==> src/rtl/inst_fetcher.sv <==
// Instruction fetch stage: samples the predicted PC, fetches one word (icache or memory), pushes it
// downstream and hands it back to pc. Optional direct-mapped icache enabled by defining ICACHE_EN.
module inst_fetcher #(
    parameter int ICACHE_INDEX_BITS = 6
) (
    input  logic        clk,
    input  logic        rst,
    input  logic        ena,
    input  logic [31:0] in_pc,
    input  logic        in_pc_taken,
    input  logic        in_rollback,
    input  logic        in_queue_full,
    output logic        out_mem_req,
    output logic [31:0] out_mem_addr,
    input  logic        in_mem_ready,
    input  logic [31:0] in_mem_inst,
    output logic        out_fetcher_ena,
    output logic [31:0] out_last_pc,
    output logic [31:0] out_last_inst,
    output logic        out_issue_ena,
    output logic [31:0] out_issue_pc,
    output logic [31:0] out_issue_inst,
    output logic        out_issue_taken
);

    typedef enum logic [1:0] {
        S_IDLE,
        S_MEM_WAIT,
        S_DISCARD,
        S_DONE
    } state_t;

    state_t      r_state;
    state_t      w_next;
    logic        r_mem_req;
    logic [31:0] r_mem_addr;
    logic [31:0] r_pc;
    logic [31:0] r_inst;
    logic        r_taken;

    logic        w_start;
    logic        w_hit;
    logic [31:0] w_hit_inst;
    logic        w_load_req;
    logic        w_load_hit;
    logic        w_load_word;
    logic        w_pulse;

    assign w_start = ena & ~in_rollback & ~in_queue_full;

`ifdef ICACHE_EN
    localparam int LINES = 1 << ICACHE_INDEX_BITS;
    localparam int TAG_W = 30 - ICACHE_INDEX_BITS;

    logic [LINES-1:0]             r_valid;
    logic [TAG_W-1:0]             r_tag  [LINES];
    logic [31:0]                  r_data [LINES];
    logic [ICACHE_INDEX_BITS-1:0] w_rd_idx;
    logic [ICACHE_INDEX_BITS-1:0] w_wr_idx;
    logic                         w_fill;

    assign w_rd_idx   = in_pc[ICACHE_INDEX_BITS+1:2];
    assign w_wr_idx   = r_mem_addr[ICACHE_INDEX_BITS+1:2];
    // Words arriving for discarded fetches are still correct for their address, so they fill too.
    assign w_fill     = in_mem_ready & ((r_state == S_MEM_WAIT) | (r_state == S_DISCARD));
    assign w_hit      = r_valid[w_rd_idx] & (r_tag[w_rd_idx] == in_pc[31:ICACHE_INDEX_BITS+2]);
    assign w_hit_inst = r_data[w_rd_idx];

    always_ff @(posedge clk or posedge rst) begin
        if (rst) begin
            r_valid <= '0;
        end else if (w_fill) begin
            r_valid[w_wr_idx] <= 1'b1;
        end
    end

    always_ff @(posedge clk) begin
        if (w_fill) begin
            r_tag[w_wr_idx]  <= r_mem_addr[31:ICACHE_INDEX_BITS+2];
            r_data[w_wr_idx] <= in_mem_inst;
        end
    end
`else
    logic w_unused;

    assign w_hit      = 1'b0;
    assign w_hit_inst = '0;
    assign w_unused   = (ICACHE_INDEX_BITS != 0);
`endif

    always_ff @(posedge clk or posedge rst) begin
        if (rst) begin
            r_state <= S_IDLE;
        end else begin
            r_state <= w_next;
        end
    end

    always_comb begin
        w_next      = r_state;
        w_load_req  = 1'b0;
        w_load_hit  = 1'b0;
        w_load_word = 1'b0;
        w_pulse     = 1'b0;
        case (r_state)
            S_IDLE: begin
                if (w_start) begin
                    if (w_hit) begin
                        w_next     = S_DONE;
                        w_load_hit = 1'b1;
                    end else begin
                        w_next     = S_MEM_WAIT;
                        w_load_req = 1'b1;
                    end
                end
            end
            // Memory responses are taken even while ena is low so none is ever lost.
            S_MEM_WAIT: begin
                if (in_mem_ready) begin
                    w_next      = in_rollback ? S_IDLE : S_DONE;
                    w_load_word = ~in_rollback;
                end else if (in_rollback) begin
                    w_next = S_DISCARD;
                end
            end
            S_DISCARD: begin
                if (in_mem_ready) begin
                    w_next = S_IDLE;
                end
            end
            S_DONE: begin
                w_pulse = ena & ~in_rollback;
                if (in_rollback || ena) begin
                    w_next = S_IDLE;
                end
            end
            default: w_next = S_IDLE;
        endcase
    end

    always_ff @(posedge clk or posedge rst) begin
        if (rst) begin
            r_mem_req  <= 1'b0;
            r_mem_addr <= '0;
            r_pc       <= '0;
            r_inst     <= '0;
            r_taken    <= 1'b0;
        end else begin
            r_mem_req <= (w_next == S_MEM_WAIT) || (w_next == S_DISCARD);
            if (w_load_req) begin
                r_mem_addr <= {in_pc[31:2], 2'b00};
            end
            if (w_load_req || w_load_hit) begin
                r_pc    <= in_pc;
                r_taken <= in_pc_taken;
            end
            if (w_load_hit) begin
                r_inst <= w_hit_inst;
            end else if (w_load_word) begin
                r_inst <= in_mem_inst;
            end
        end
    end

    assign out_mem_req     = r_mem_req;
    assign out_mem_addr    = r_mem_addr;
    assign out_fetcher_ena = w_pulse;
    assign out_issue_ena   = w_pulse;
    assign out_last_pc     = r_pc;
    assign out_last_inst   = r_inst;
    assign out_issue_pc    = r_pc;
    assign out_issue_inst  = r_inst;
    assign out_issue_taken = r_taken;

endmodule

==> config.mk <==
export PLATFORM = asap7
export DESIGN_NAME = inst_fetcher
export DESIGN_NICKNAME = d
export VERILOG_FILES = /design/src/rtl/inst_fetcher.sv
export SDC_FILE = /design/constraint.sdc
export NUM_CORES = 1
export LEC_CHECK = 0
export BUFFER_PORTS_ARGS = -buffer_cell BUFx2_ASAP7_75t_R
export CORE_AREA = 1 1 11.7 11.9
export CORNER = WC
export DETAILED_ROUTE_END_ITERATION = 8
export DIE_AREA = 0 0 12.7 12.9
export PLACE_DENSITY = 0.81
export SLEW_MARGIN = 10
export SYNTH_ARGS = -nofsm -noshare
export SYNTH_HDL_FRONTEND = slang
export SYNTH_SLANG_ARGS = --single-unit
==> constraint.sdc <==
# times in ps, capacitances in fF
create_clock -name clk -period 395 [get_ports clk]
set_input_delay 59.25 -clock clk [delete_from_list [all_inputs] [get_ports clk]]
set_output_delay 59.25 -clock clk [all_outputs]
set_load 0.5 [all_outputs]
After elaboration in Yosys (flattened, before gate mapping)
Cells that the tools add are included.
W data, S select, Z words.
- muxes and demuxes: 12
- reductions and logical operators: 3
- equality and inequality tests: 5
- bitwise logic cells: 4
- operators by type and width (operator ; count):
    $mux W2 ; 6
    $pmux W2 S4 ; 1
    $eq A2 B2 Y1 const B ; 3
    $mux W1 ; 5
    $eq A2 B1 Y1 const B ; 2
    $and A1 B1 Y1 ; 2
    $logic_not A2 Y1 ; 1
    $logic_or A1 B1 Y1 ; 2
    $not A1 Y1 ; 2
- output and inout bits: 164
- bits in registers: 98

Longest topological paths before layout
Gate-level depths: netlist (run 1).
- depth after elaboration: 7
- depth in mapped cells: 6
- mapped depth without buffers: 4

Least setup slack after synthesis (run 1)
Ideal clock, no wire load.
- path type: register to register
- start: register r_state[0]
- end: register r_pc[10] (netlist: out_issue_pc[10])
- library setup time: 34.1 ps
- cell stages (with the launch flop): 7
- data required time: 360.9 ps
- clock period less this slack: 363.0 ps
- arrival time: 328.9 ps
- buffers on the path: 2
- slack: 32.0 ps
- path through: DFFASRHQNx1 -> INVx1 -> OR5x1 -> BUFx6f -> BUFx6f -> NAND2x1 -> OA21x2
- cells in the longest elaborated chain, start to end: 2
- ends and longest elaborated chain (element ; line ; source):
    from (decl) ; 33 ; state_t r_state;
    from (signal assigned) ; 95 ; r_state <= w_next;
    $logic_not A2 Y1 ; 105 ; case (r_state)
    $mux W1 ; 105 ;
    to (signal assigned) ; 154 ; r_pc <= in_pc;
    to (decl) ; 37 ; logic [31:0] r_pc;
No other way between the ends.
A chain may end at the register's enable or synchronous reset.

Final worst setup path (run 1)
- start: register r_state[0]
- end: register r_pc[19] (netlist: out_issue_pc[19])
The elaborated chain is that of the path after synthesis.

==> results of run 1 <==
==> worst max path at each step <==
stage,start,end,slack (ps),cells past startpoint
6_report,r_state[0],out_issue_pc[19],7,5
4_1_cts,r_state[1],out_issue_ena,1,4
3_5_place_dp,r_state[0],out_issue_pc[3],14,5
2_1_floorplan,rst,out_issue_inst[0],26,1
5_1_grt,r_state[1],out_fetcher_ena,-7,4
3_3_place_gp,r_state[0],out_issue_pc[3],25,5
==> what timing repair did <==
item                       4_1_cts  5_1_grt
hold buffers                    52       15
setup buffers                    0        1
hold endpoints to repair        59       15
setup endpoints to repair        0       18
resized for setup                0        4
==> logic make-up (layout without fill, tap and decap cells) <==
logic type | Yosys count | in the layout | synth area share, %
other | 2 | 70 | 0.172
AND/OR/NAND/NOR | 72 | 72 | 12.5
flip-flops | 68 | 68 | 50.6
buffers and inverters | 184 | 397 | 22.5
XOR/XNOR | 2 | 2 | 0.629
AO/OA/AOI/OAI | 67 | 67 | 13.6
==> final cells by class <==
class / instances / share of cell area, %
tap: 80 / 3.20
tie: 70 / 4.21
inverter: 73 / 4.43
sequential: 68 / 35.4
multi-input combinational: 141 / 18.7
timing repair buffer: 309 / 31.5
clock buffer: 15 / 2.60
==> state kept, by name (all words and copies together), names as in the netlist <==
signal,count
out_issue_inst,32
out_issue_pc,32
r_state,2
out_issue_taken,1
out_mem_req,1
==> critical path: stages (launching register included) <==
cell and delay, ps:
DFFASRHQNx1 113, INVx1 30, OR5x1 82, BUFx6f 58
NAND2x1 31, OA21x2 35
==> stage by stage <==
stage / utilization, % / setup slack (ps) / hold WS [ps] / std cells
floorplan: - / 26.0 / 56.6 / 463
global placement: 57.4 / 25.2 / 98.9 / 673
detailed placement: 57.4 / 14.2 / 99.7 / 673
CTS: 62.3 / 1.18 / 0.131 / 740
global route: 63.4 / -6.55 / 1.66 / 756
finish: 63.4 / 6.69 / 6.88 / 756
==> cells in the final DEF (no fill, tap or decap) <==
| cell | Yosys | layout |
|---|---|---|
| BUFx3 | 4 | 4 |
| OR3x1 | 2 | 2 |
| OA21x2 | 66 | 66 |
| INVx3 | 0 | 1 |
| BUFx6f | 2 | 4 |
| OR5x1 | 1 | 1 |
| TIEHIx1 | 1 | 68 |
| BUFx2 | 105 | 301 |
| TIELOx1 | 1 | 2 |
| OR4x1 | 3 | 3 |
| AOI211x1 | 1 | 1 |
| BUFx10 | 0 | 1 |
| NAND2x1 | 65 | 65 |
| BUFx8 | 0 | 4 |
| BUFx4 | 0 | 9 |
| DFFASRHQNx1 | 68 | 68 |
| AND3x1 | 1 | 1 |
| BUFx5 | 0 | 1 |
| INVx1 | 73 | 72 |
| XNOR2x2 | 2 | 2 |
==> routing by layer <==
layer | track usage, % | up-vias | share of wire [%]
M7 | 0 | - | 0
M6 | 0 | 0 | 0
M5 | 4.34 | 0 | 7.0
M4 | 5.24 | 111 | 16
M3 | 15.7 | 366 | 43
M2 | 17.9 | 2072 | 34
M1 | - | 1565 | -
==> power by group <==
part           switching, mW  total, mW  internal, mW
combinational         0.0996      0.263         0.163
clock                 0.0502      0.119        0.0686
sequential            0.0331      0.249         0.215
total                  0.183      0.631         0.447
==> out/results.ini, run 1 <==
[run_status]
status = finished, final reports clean

[global_route]
grt_pass1_vias = 3992
overflow = 0
grt_max_degree = 40
grt_use_total_pct = 8.68
grt_first_pass_wirelength_um = 1850

[timing]
min_period_ps = 388
rsz0062_at_grt = true
worst_slew_pin_slew_ps = 140
skew_ps = 5.11
finalMaxSlewViolations = 0
timing.fmax_mhz = 2580
finalSetupViolCount = 0
timing.final.crit_share_pct = 98.3
hold_viol = 0
maxSlewHeadroom_pct = 56.3
tns_ps = 0

[logic_synthesis]
synthMostInstantiatedCell = BUFx2
syn_area_per_cell_um2 = 0.129
synthArstFlopShare_pct = 100
synthTopCellsByArea = DFFASRHQNx1 51%, BUFx2 15%, OA21x2 13%, NAND2x1 11%, INVx1 6.3%
yosys.area.top_type = DFFASRHQNx1
ys_ff_latch = 68
synth.yosys.warnings = 1
yosysSeqAreaShare_pct = 50.6
syn_inst = 395
ys_types = 15
synth_common_cells = 105 x BUFx2, 73 x INVx1, 68 x DFFASRHQNx1
synth_area_um2 = 51.0
synthFlopType = DFFASRHQNx1
synthDominantCellAreaShare_pct = 50.6

[route]
routedWlPerCell_um = 1.60
wl_m2_um = 412
drt_pass1_iterations = 4
first_iter_violations = 47
dr_wl_m3_um = 523
final_antenna_net_count = 0
drc = 0
wl_um = 1210
wl_m4_um = 188
vias = 4114
vias_per_cell = 5.44

[critical_path]
r2r_end = out_issue_pc[19]
crit_required_ps = 454
cp_max_fo = 39
crit_path_end_kind = register
r2r-start = r_state[0]
crit_type = register to register
reg2regPathDepth = 5
worstPathArrival_ps = 448
r2r_slack_ps = 7
cp-start-kind = register

[final_layout]
fillers = 536
drive_above_1_share_pct = 58.1
regArea_um2 = 25.8
multi_input_area_um2 = 13.6
diodes = 0
design_area_um2 = 72.8
nNetsFinal = 743
area_growth_pct = 42.9

[power]
power_density_nw_per_um2 = 8660
ir_worst_vdd_v = 0.00484
p_leak_nw = 699
fin_total_pwr_uw = 631

[floorplanning]
die_h_um = 12.9
rows = 40
fp.dieArea_um2 = 164
core_um2 = 115
io_pins = 235
initial_core_util_pct = 44.4
dieWidth_um = 12.7

[job]
maxCapViolCount = 0

[clocking]
clockBufferDepth = 2
clk_pin_slew_ps = 30
ctsRootBufferMaster = BUFx4
numCtsBuffers = 9
clock-sinks = 68
cts_tree = done
clk_latency_ps = 87
h-tree-depth = 3

[place]
post_dp_cell_area_um2 = 65.9
dp_hpwl_um = 910
place.gp.congestion = 0.573
port_buffers = 232

[worst_hold_path]
hp-class = input pin to register
min_to = r_state[0]
hp-start = ena
min_path_cells = 2

Power figures use the tool's default switching activity.
==> inputs of run 2 (changes only) <==
Settings changed: REMOVE_ABC_BUFFERS set to 1.
==> run 2 against run 1 <==
Wire length grew 0.33%. Final cell count grew 0.26%. Sequential power is essentially flat. First-iteration DRC count grew 36%. Combinational power is essentially flat. Critical path type unchanged. Worst setup slack lost 0.26 ps. Clock skew grew 0.77 ps. Count of clock-buffer cells in the layout shrank 1.
==> out/results.ini, run 2 (synthesis gave the netlist of run 1 again) <==
[run_status]
status = finished, final reports clean

[route]
dr_wl_m3_um = 535  ; +2.3%
wl_m4_um = 180  ; -4.3%
first_iter_violations = 64  ; +36%
wl_m2_um = 408  ; -0.97%
final_antenna_net_count = 0  ; unchanged
routedWlPerCell_um = 1.60  ; about the same
wl_um = 1210  ; +0.33%
drt_pass1_iterations = 4  ; unchanged
drc = 0  ; unchanged
vias = 4071  ; -1.0%
vias_per_cell = 5.37  ; -1.3%

[final_layout]
utilization_pct = 63.4  ; unchanged
layout_commonest_cell = BUFx2
finalNonFillerCells = 758  ; +0.26%
drive_above_1_share_pct = 58.3  ; +0.12 points
regArea_um2 = 25.8  ; unchanged
diodes = 0  ; unchanged
fillers = 536  ; unchanged
multi_input_area_um2 = 13.6  ; unchanged
area_growth_pct = 42.9  ; unchanged
nNetsFinal = 745  ; +0.27%
mostFrequentLayoutCells = 302 x BUFx2, 72 x INVx1, 68 x DFFASRHQNx1, 68 x TIEHIx1, 66 x OA21x2

[clocking]
clockBufferDepth = 2  ; unchanged
h-tree-depth = 3  ; unchanged
clk_pin_slew_ps = 30  ; about the same
clock-sinks = 68  ; unchanged
cts_tree = done
clk_latency_ps = 87  ; about the same
ctsRootBufferMaster = BUFx4
numCtsBuffers = 9  ; unchanged

[timing]
timing.final.crit_share_pct = 98.4  ; about the same
worst_slew_pin_slew_ps = 117  ; -22.6 ps
min_period_ps = 389  ; +0.257 ps
finalSetupViolCount = 0  ; unchanged
skew_ps = 5.88  ; +0.767 ps
timing.fmax_mhz = 2570  ; about the same
hold_viol = 0  ; unchanged
maxSlewHeadroom_pct = 63.3  ; +7.1 points
finalMaxSlewViolations = 0  ; unchanged
rsz0062_at_grt = true

[power]
power_density_nw_per_um2 = 8460  ; -2.3%
ir_worst_vdd_v = 0.00426  ; -12%
p_leak_nw = 703  ; +0.55%

[floorplanning]
fp.dieArea_um2 = 164  ; unchanged
core_um2 = 115  ; unchanged
io_pins = 235  ; unchanged
initial_core_util_pct = 44.4  ; unchanged
die_h_um = 12.9  ; unchanged
rows = 40  ; unchanged
dieWidth_um = 12.7  ; unchanged

[place]
port_buffers = 232  ; unchanged
dp_cells = 676  ; +0.45%
dp_hpwl_um = 900  ; -1.1%
place.gp.congestion = 0.553  ; -3.4%

[critical_path]
crit_required_ps = 453  ; -2 ps
worstPathArrival_ps = 446  ; -2 ps
crit_type = register to register
cp_max_fo = 43  ; +10%
cp-start-kind = register
crit_path_end_kind = register

[global_route]
grt_max_degree = 44  ; +10%
overflow = 0  ; unchanged
grt_pass1_vias = 3918  ; -1.9%
grt_use_total_pct = 8.30  ; -0.38 points
grt_first_pass_wirelength_um = 1780  ; -3.6%

[worst_hold_path]
hp-class = input pin to register

[job]
maxCapViolCount = 0  ; unchanged

-- run 2: changes by cell type in the layout (fill, tap and decap cells not counted) --
| cell | change |
|---|---|
| BUFx6f | +2 |
| BUFx3 | +1 |
| INVx3 | +1 |
| BUFx2 | +1 |
| BUFx8 | -3 |
-- run 2: metrics by stage --
step	area (µm²)	hold slack (ps)	setup slack, ps	TNS (ps)	total power, mW
floorplan	45.6	56.6	-240	-15032	0.367
global placement	66.3	85.6	43.3	0	0.502
detailed placement	66.3	86.9	38.7	0	0.506
CTS	70.3	0.123	0.431	0	0.613
global route	72.8	0.241	-2.99	-6.76	0.641
finish	72.8	5.67	6.43	0	0.616
-- run 2: final cells by class --
cell class / instances / area share [%]
Clock inverter: 1 / 0.100
Multi-Input combinational cell: 141 / 18.7
Sequential cell: 68 / 35.4
Tap cell: 80 / 3.20
Inverter: 73 / 4.43
Tie cell: 70 / 4.21
Clock buffer: 14 / 2.08
Timing Repair Buffer: 311 / 31.9
-- run 2: power breakdown --
group,total (mW),internal (mW),switching (mW)
sequential,0.249,0.215,0.0335
combinational,0.264,0.164,0.0997
clock,0.103,0.0534,0.0497
-- run 2: per-layer routing --
layer / vias up / GRT usage [%] / part of all wire, %
M1: 1569 / - / -
M2: 2042 / 16.6 / 34
M3: 350 / 15.3 / 44
M4: 110 / 5.24 / 15
M5: 0 / 4.27 / 7.1
M6: 0 / 0 / 0
M7: - / 0 / 0
-- run 2: final timing paths --
path / start / endpoint / slack, ps / depth (start not counted)
max: r_state[0] / out_issue_pc[15] / 6 / 6
min: in_pc[7] / out_issue_pc[7] / 6 / 2
max reg2reg: r_state[0] / out_issue_pc[15] / 6 / 6
min reg2reg: out_issue_inst[0] / out_issue_inst[0] / 102 / 2
max in group asynchronous: rst / out_issue_pc[16] / 253 / 4
min in group asynchronous: rst / out_issue_inst[10] / 13 / 3
-- run 2: worst max-delay path, cell delays in order (launching register included) --
cell and delay (ps):
DFFASRHQNx1 92, BUFx2 37, INVx1 15, OR5x1 75, BUFx6f 55, NAND2x1 32, OA21x2 36
-- run 2: what timing repair did --
| item | CTS | global route |
|---|---|---|
| setup endpoints to repair | 2 | 2 |
| hold buffers | 33 | 31 |
| setup buffers | 1 | 2 |
| hold endpoints to repair | 49 | 31 |
| pin swaps | 0 | 1 |
| resized for setup | 0 | 4 |
==> inputs of run 3 (changes only) <==
Settings changed: ABC_AREA set to 1, CORE_AREA 1 1 11.7 11.9 to 1 1 11.9 12.1, DIE_AREA 0 0 12.7 12.9 to 0 0 12.9 13.1, PLACE_DENSITY 0.81 to 0.8.
==> run 3 against run 2 <==
Final area grew 1.8%. Clock skew grew 0.49 ps. Core utilization shrank 0.15 points. Via count grew 0.84%. Combinational power grew 22%. Worst setup slack gained 7.5 ps. Power grew 18%. Global-route usage grew 0.50 points. Critical path type is now register to output port. Critical endpoint is now out_fetcher_ena. Largest cell class unchanged.
==> out/results.ini, run 3 <==
[timing]
hold_viol = 0  ; unchanged
timing.fmax_mhz = 2620  ; +2.0%
finalSetupViolCount = 0  ; unchanged
skew_ps = 6.37  ; +0.491 ps
timing.final.crit_share_pct = 96.5  ; -1.9 points
finalMaxSlewViolations = 0  ; unchanged
min_period_ps = 381  ; -7.52 ps
maxSlewHeadroom_pct = 53.5  ; -9.9 points
hold_ws_ps = 4.97  ; -0.706 ps
rsz0062_at_grt = true
worst_slew_pin_slew_ps = 149  ; +31.6 ps

[logic_synthesis]
synth_compound_area_share_pct = 13.6  ; +0.087 points
synth.yosys.warnings = 1  ; unchanged
syn_area_per_cell_um2 = 0.133  ; +2.9%
yosys.area_share.simple_pct = 13.0  ; +0.51 points
synthDominantCellAreaShare_pct = 48.7  ; -1.9 points
yosys.area.top_type = DFFASRHQNx1
synthMostInstantiatedCell = BUFx2
synth_xor_xnor_area_share_pct = 0.605  ; -0.024 points
synthFlopType = DFFASRHQNx1
syn_inst = 399  ; +1.0%
synth_common_cells = 99 x BUFx2, 70 x INVx1, 68 x DFFASRHQNx1
synth_comb_area_leader = buffers and inverters
synthArstFlopShare_pct = 100  ; unchanged
synth_fa_ha_area_share_pct = 0  ; unchanged
synthTopCellsByArea = DFFASRHQNx1 49%, BUFx2 14%, OAI21x1 7.9%, NOR2x1 5.9%, INVx1 5.8%
synth_area_um2 = 53.0  ; +4.0%
yosysSeqAreaShare_pct = 48.7  ; -1.9 points
ys_ff_latch = 68  ; unchanged
ys_types = 21  ; +6

[route]
drc = 0  ; unchanged
wl_um = 1240  ; +2.1%
first_iter_violations = 89  ; +39%
drt_pass1_iterations = 3  ; -1
vias_per_cell = 5.35  ; -0.35%
vias = 4105  ; +0.84%
routedWlPerCell_um = 1.61  ; +0.95%
final_antenna_net_count = 0  ; unchanged

[final_layout]
layout_commonest_cell = BUFx2
fillers = 590  ; +10%
area_growth_pct = 39.9
design_area_um2 = 74.1  ; +1.8%
diodes = 0  ; unchanged
nNetsFinal = 753  ; +1.1%
regArea_um2 = 25.8  ; unchanged
drive_above_1_share_pct = 51.1  ; -7.2 points
multi_input_area_um2 = 14.5  ; +6.6%
mostFrequentLayoutCells = 303 x BUFx2, 69 x INVx1, 68 x DFFASRHQNx1, 68 x TIEHIx1, 36 x OAI21x1

[floorplanning]
initial_core_util_pct = 45.2  ; +0.85 points
rows = 40  ; unchanged
dieWidth_um = 12.9  ; +1.6%
fp.dieArea_um2 = 169  ; +3.1%
core_um2 = 117  ; +2.0%
die_h_um = 13.1  ; +1.6%
io_pins = 235  ; unchanged

[place]
port_buffers = 232  ; unchanged
post_dp_cell_area_um2 = 67.2  ; +1.4%
dp_hpwl_um = 968  ; +7.6%
place.gp.congestion = 0.567  ; +2.5%

[power]
pwr-share-clk_pct = 15.1  ; -1.6 points
p_leak_nw = 731  ; +4.0%
p_int_uw = 485  ; +12%
power_density_nw_per_um2 = 9770  ; +15%
p_switching_uw = 239  ; +30%
pwr-share-seq_pct = 40.5  ; about the same
comb_power_share_pct = 44.4  ; +1.6 points
ir_worst_vdd_v = 0.00488  ; +14%
p_sw_share_pct = 32.9  ; +3.2 points

[worst_hold_path]
min_path_cells = 2  ; unchanged
hp-class = input pin to register

[global_route]
grt_first_pass_wirelength_um = 1910  ; +7.4%
grt_pass1_vias = 4057  ; +3.5%
grt_use_total_pct = 8.80  ; +0.50 points
overflow = 0  ; unchanged
grt_max_degree = 33  ; -25%

[critical_path]
crit_type = register to output port
reg2regPathDepth = 6  ; unchanged
crit_required_ps = 336  ; -117 ps
cp_max_fo = 2  ; -95%
r2r_slack_ps = 30  ; +23 ps
crit_path_end_kind = output port
worstPathArrival_ps = 322  ; -124 ps
cp-start-kind = register

[clocking]
clockBufferDepth = 2  ; unchanged
ctsRootBufferMaster = BUFx4
clk_pin_slew_ps = 35  ; +5 ps
h-tree-depth = 3  ; unchanged
clk_latency_ps = 90  ; +2 ps
clock-sinks = 68  ; unchanged
cts_tree = done
numCtsBuffers = 9  ; unchanged

[job]
maxCapViolCount = 0  ; unchanged

[run_status]
status = finished, final reports clean

## run 3: path summary, 6_finish.rpt
check                                   start                 end
max in group asynchronous                 rst     out_issue_pc[9]
max reg2reg                        r_state[1]    out_issue_pc[24]
max                                r_state[0]     out_fetcher_ena
min in group asynchronous                 rst  out_issue_inst[31]
min                                  in_pc[6]     out_issue_pc[6]
min reg2reg                out_issue_inst[28]  out_issue_inst[28]
## run 3: logic make-up (layout without fill, tap and decap cells)
| group | count (synthesis) | in the layout |
|---|---|---|
| other cells | 2 | 70 |
| compound gates | 69 | 69 |
| simple gates | 75 | 75 |
| buf+inv | 183 | 403 |
| flops | 68 | 68 |
| xor+xnor | 2 | 2 |
## run 3: critical path, cell delays in order, from the launching register on
cell	delay, ps
DFFASRHQNx1	98
BUFx3	40
NOR2x2	17
AND3x1	46
BUFx3	30
## run 3: power groups by stage
| stage | registers, mW | clock network, mW | logic [mW] |
|---|---|---|---|
| 2_1_floorplan | 0.290 | 0 | 0.123 |
| 3_3_place_gp | 0.296 | 0 | 0.306 |
| 3_5_place_dp | 0.297 | 0 | 0.311 |
| 4_1_cts | 0.294 | 0.112 | 0.321 |
| 5_1_grt | 0.298 | 0.116 | 0.342 |
| 6_report | 0.293 | 0.109 | 0.322 |
## run 3: repair_timing
item / in CTS / in global routing
setup endpoints to repair: 2 / 2
hold endpoints to repair: 72 / 7
pin swaps: 1 / 0
setup buffers: 2 / 3
gates resized for setup: 1 / 3
hold buffers: 58 / 7
## run 3: routing by layer
metal	GRT usage (%)	wire length, µm
M7	0	0
M6	0	0
M5	3.83	83
M4	5.12	185
M3	16.9	564
M2	17.9	402
## run 3: area by class of cell
cell class / count / share of cell area [%]
inverter: 71 / 4.25
tap: 80 / 3.15
multi-input combinational: 146 / 19.6
sequential: 68 / 34.8
clock inverter: 5 / 0.551
timing repair buffer: 316 / 31.8
clock buffer: 11 / 1.75
tie: 70 / 4.13
## run 3: metrics by stage
| step | setup slack (ps) | total power [mW] | TNS [ps] | std cells | util (%) |
|---|---|---|---|---|---|
| 3_3_place_gp | 32.5 | 0.602 | 0 | 681 | 57.3 |
| 3_5_place_dp | 23.5 | 0.608 | 0 | 681 | 57.3 |
| 5_1_grt | -2.56 | 0.757 | -4.44 | 767 | 63.2 |
| 6_report | 14.0 | 0.724 | 0 | 767 | 63.2 |
| 4_1_cts | 0.848 | 0.726 | 0 | 757 | 62.5 |
| 2_1_floorplan | -119 | 0.414 | -5112 | 355 | - |
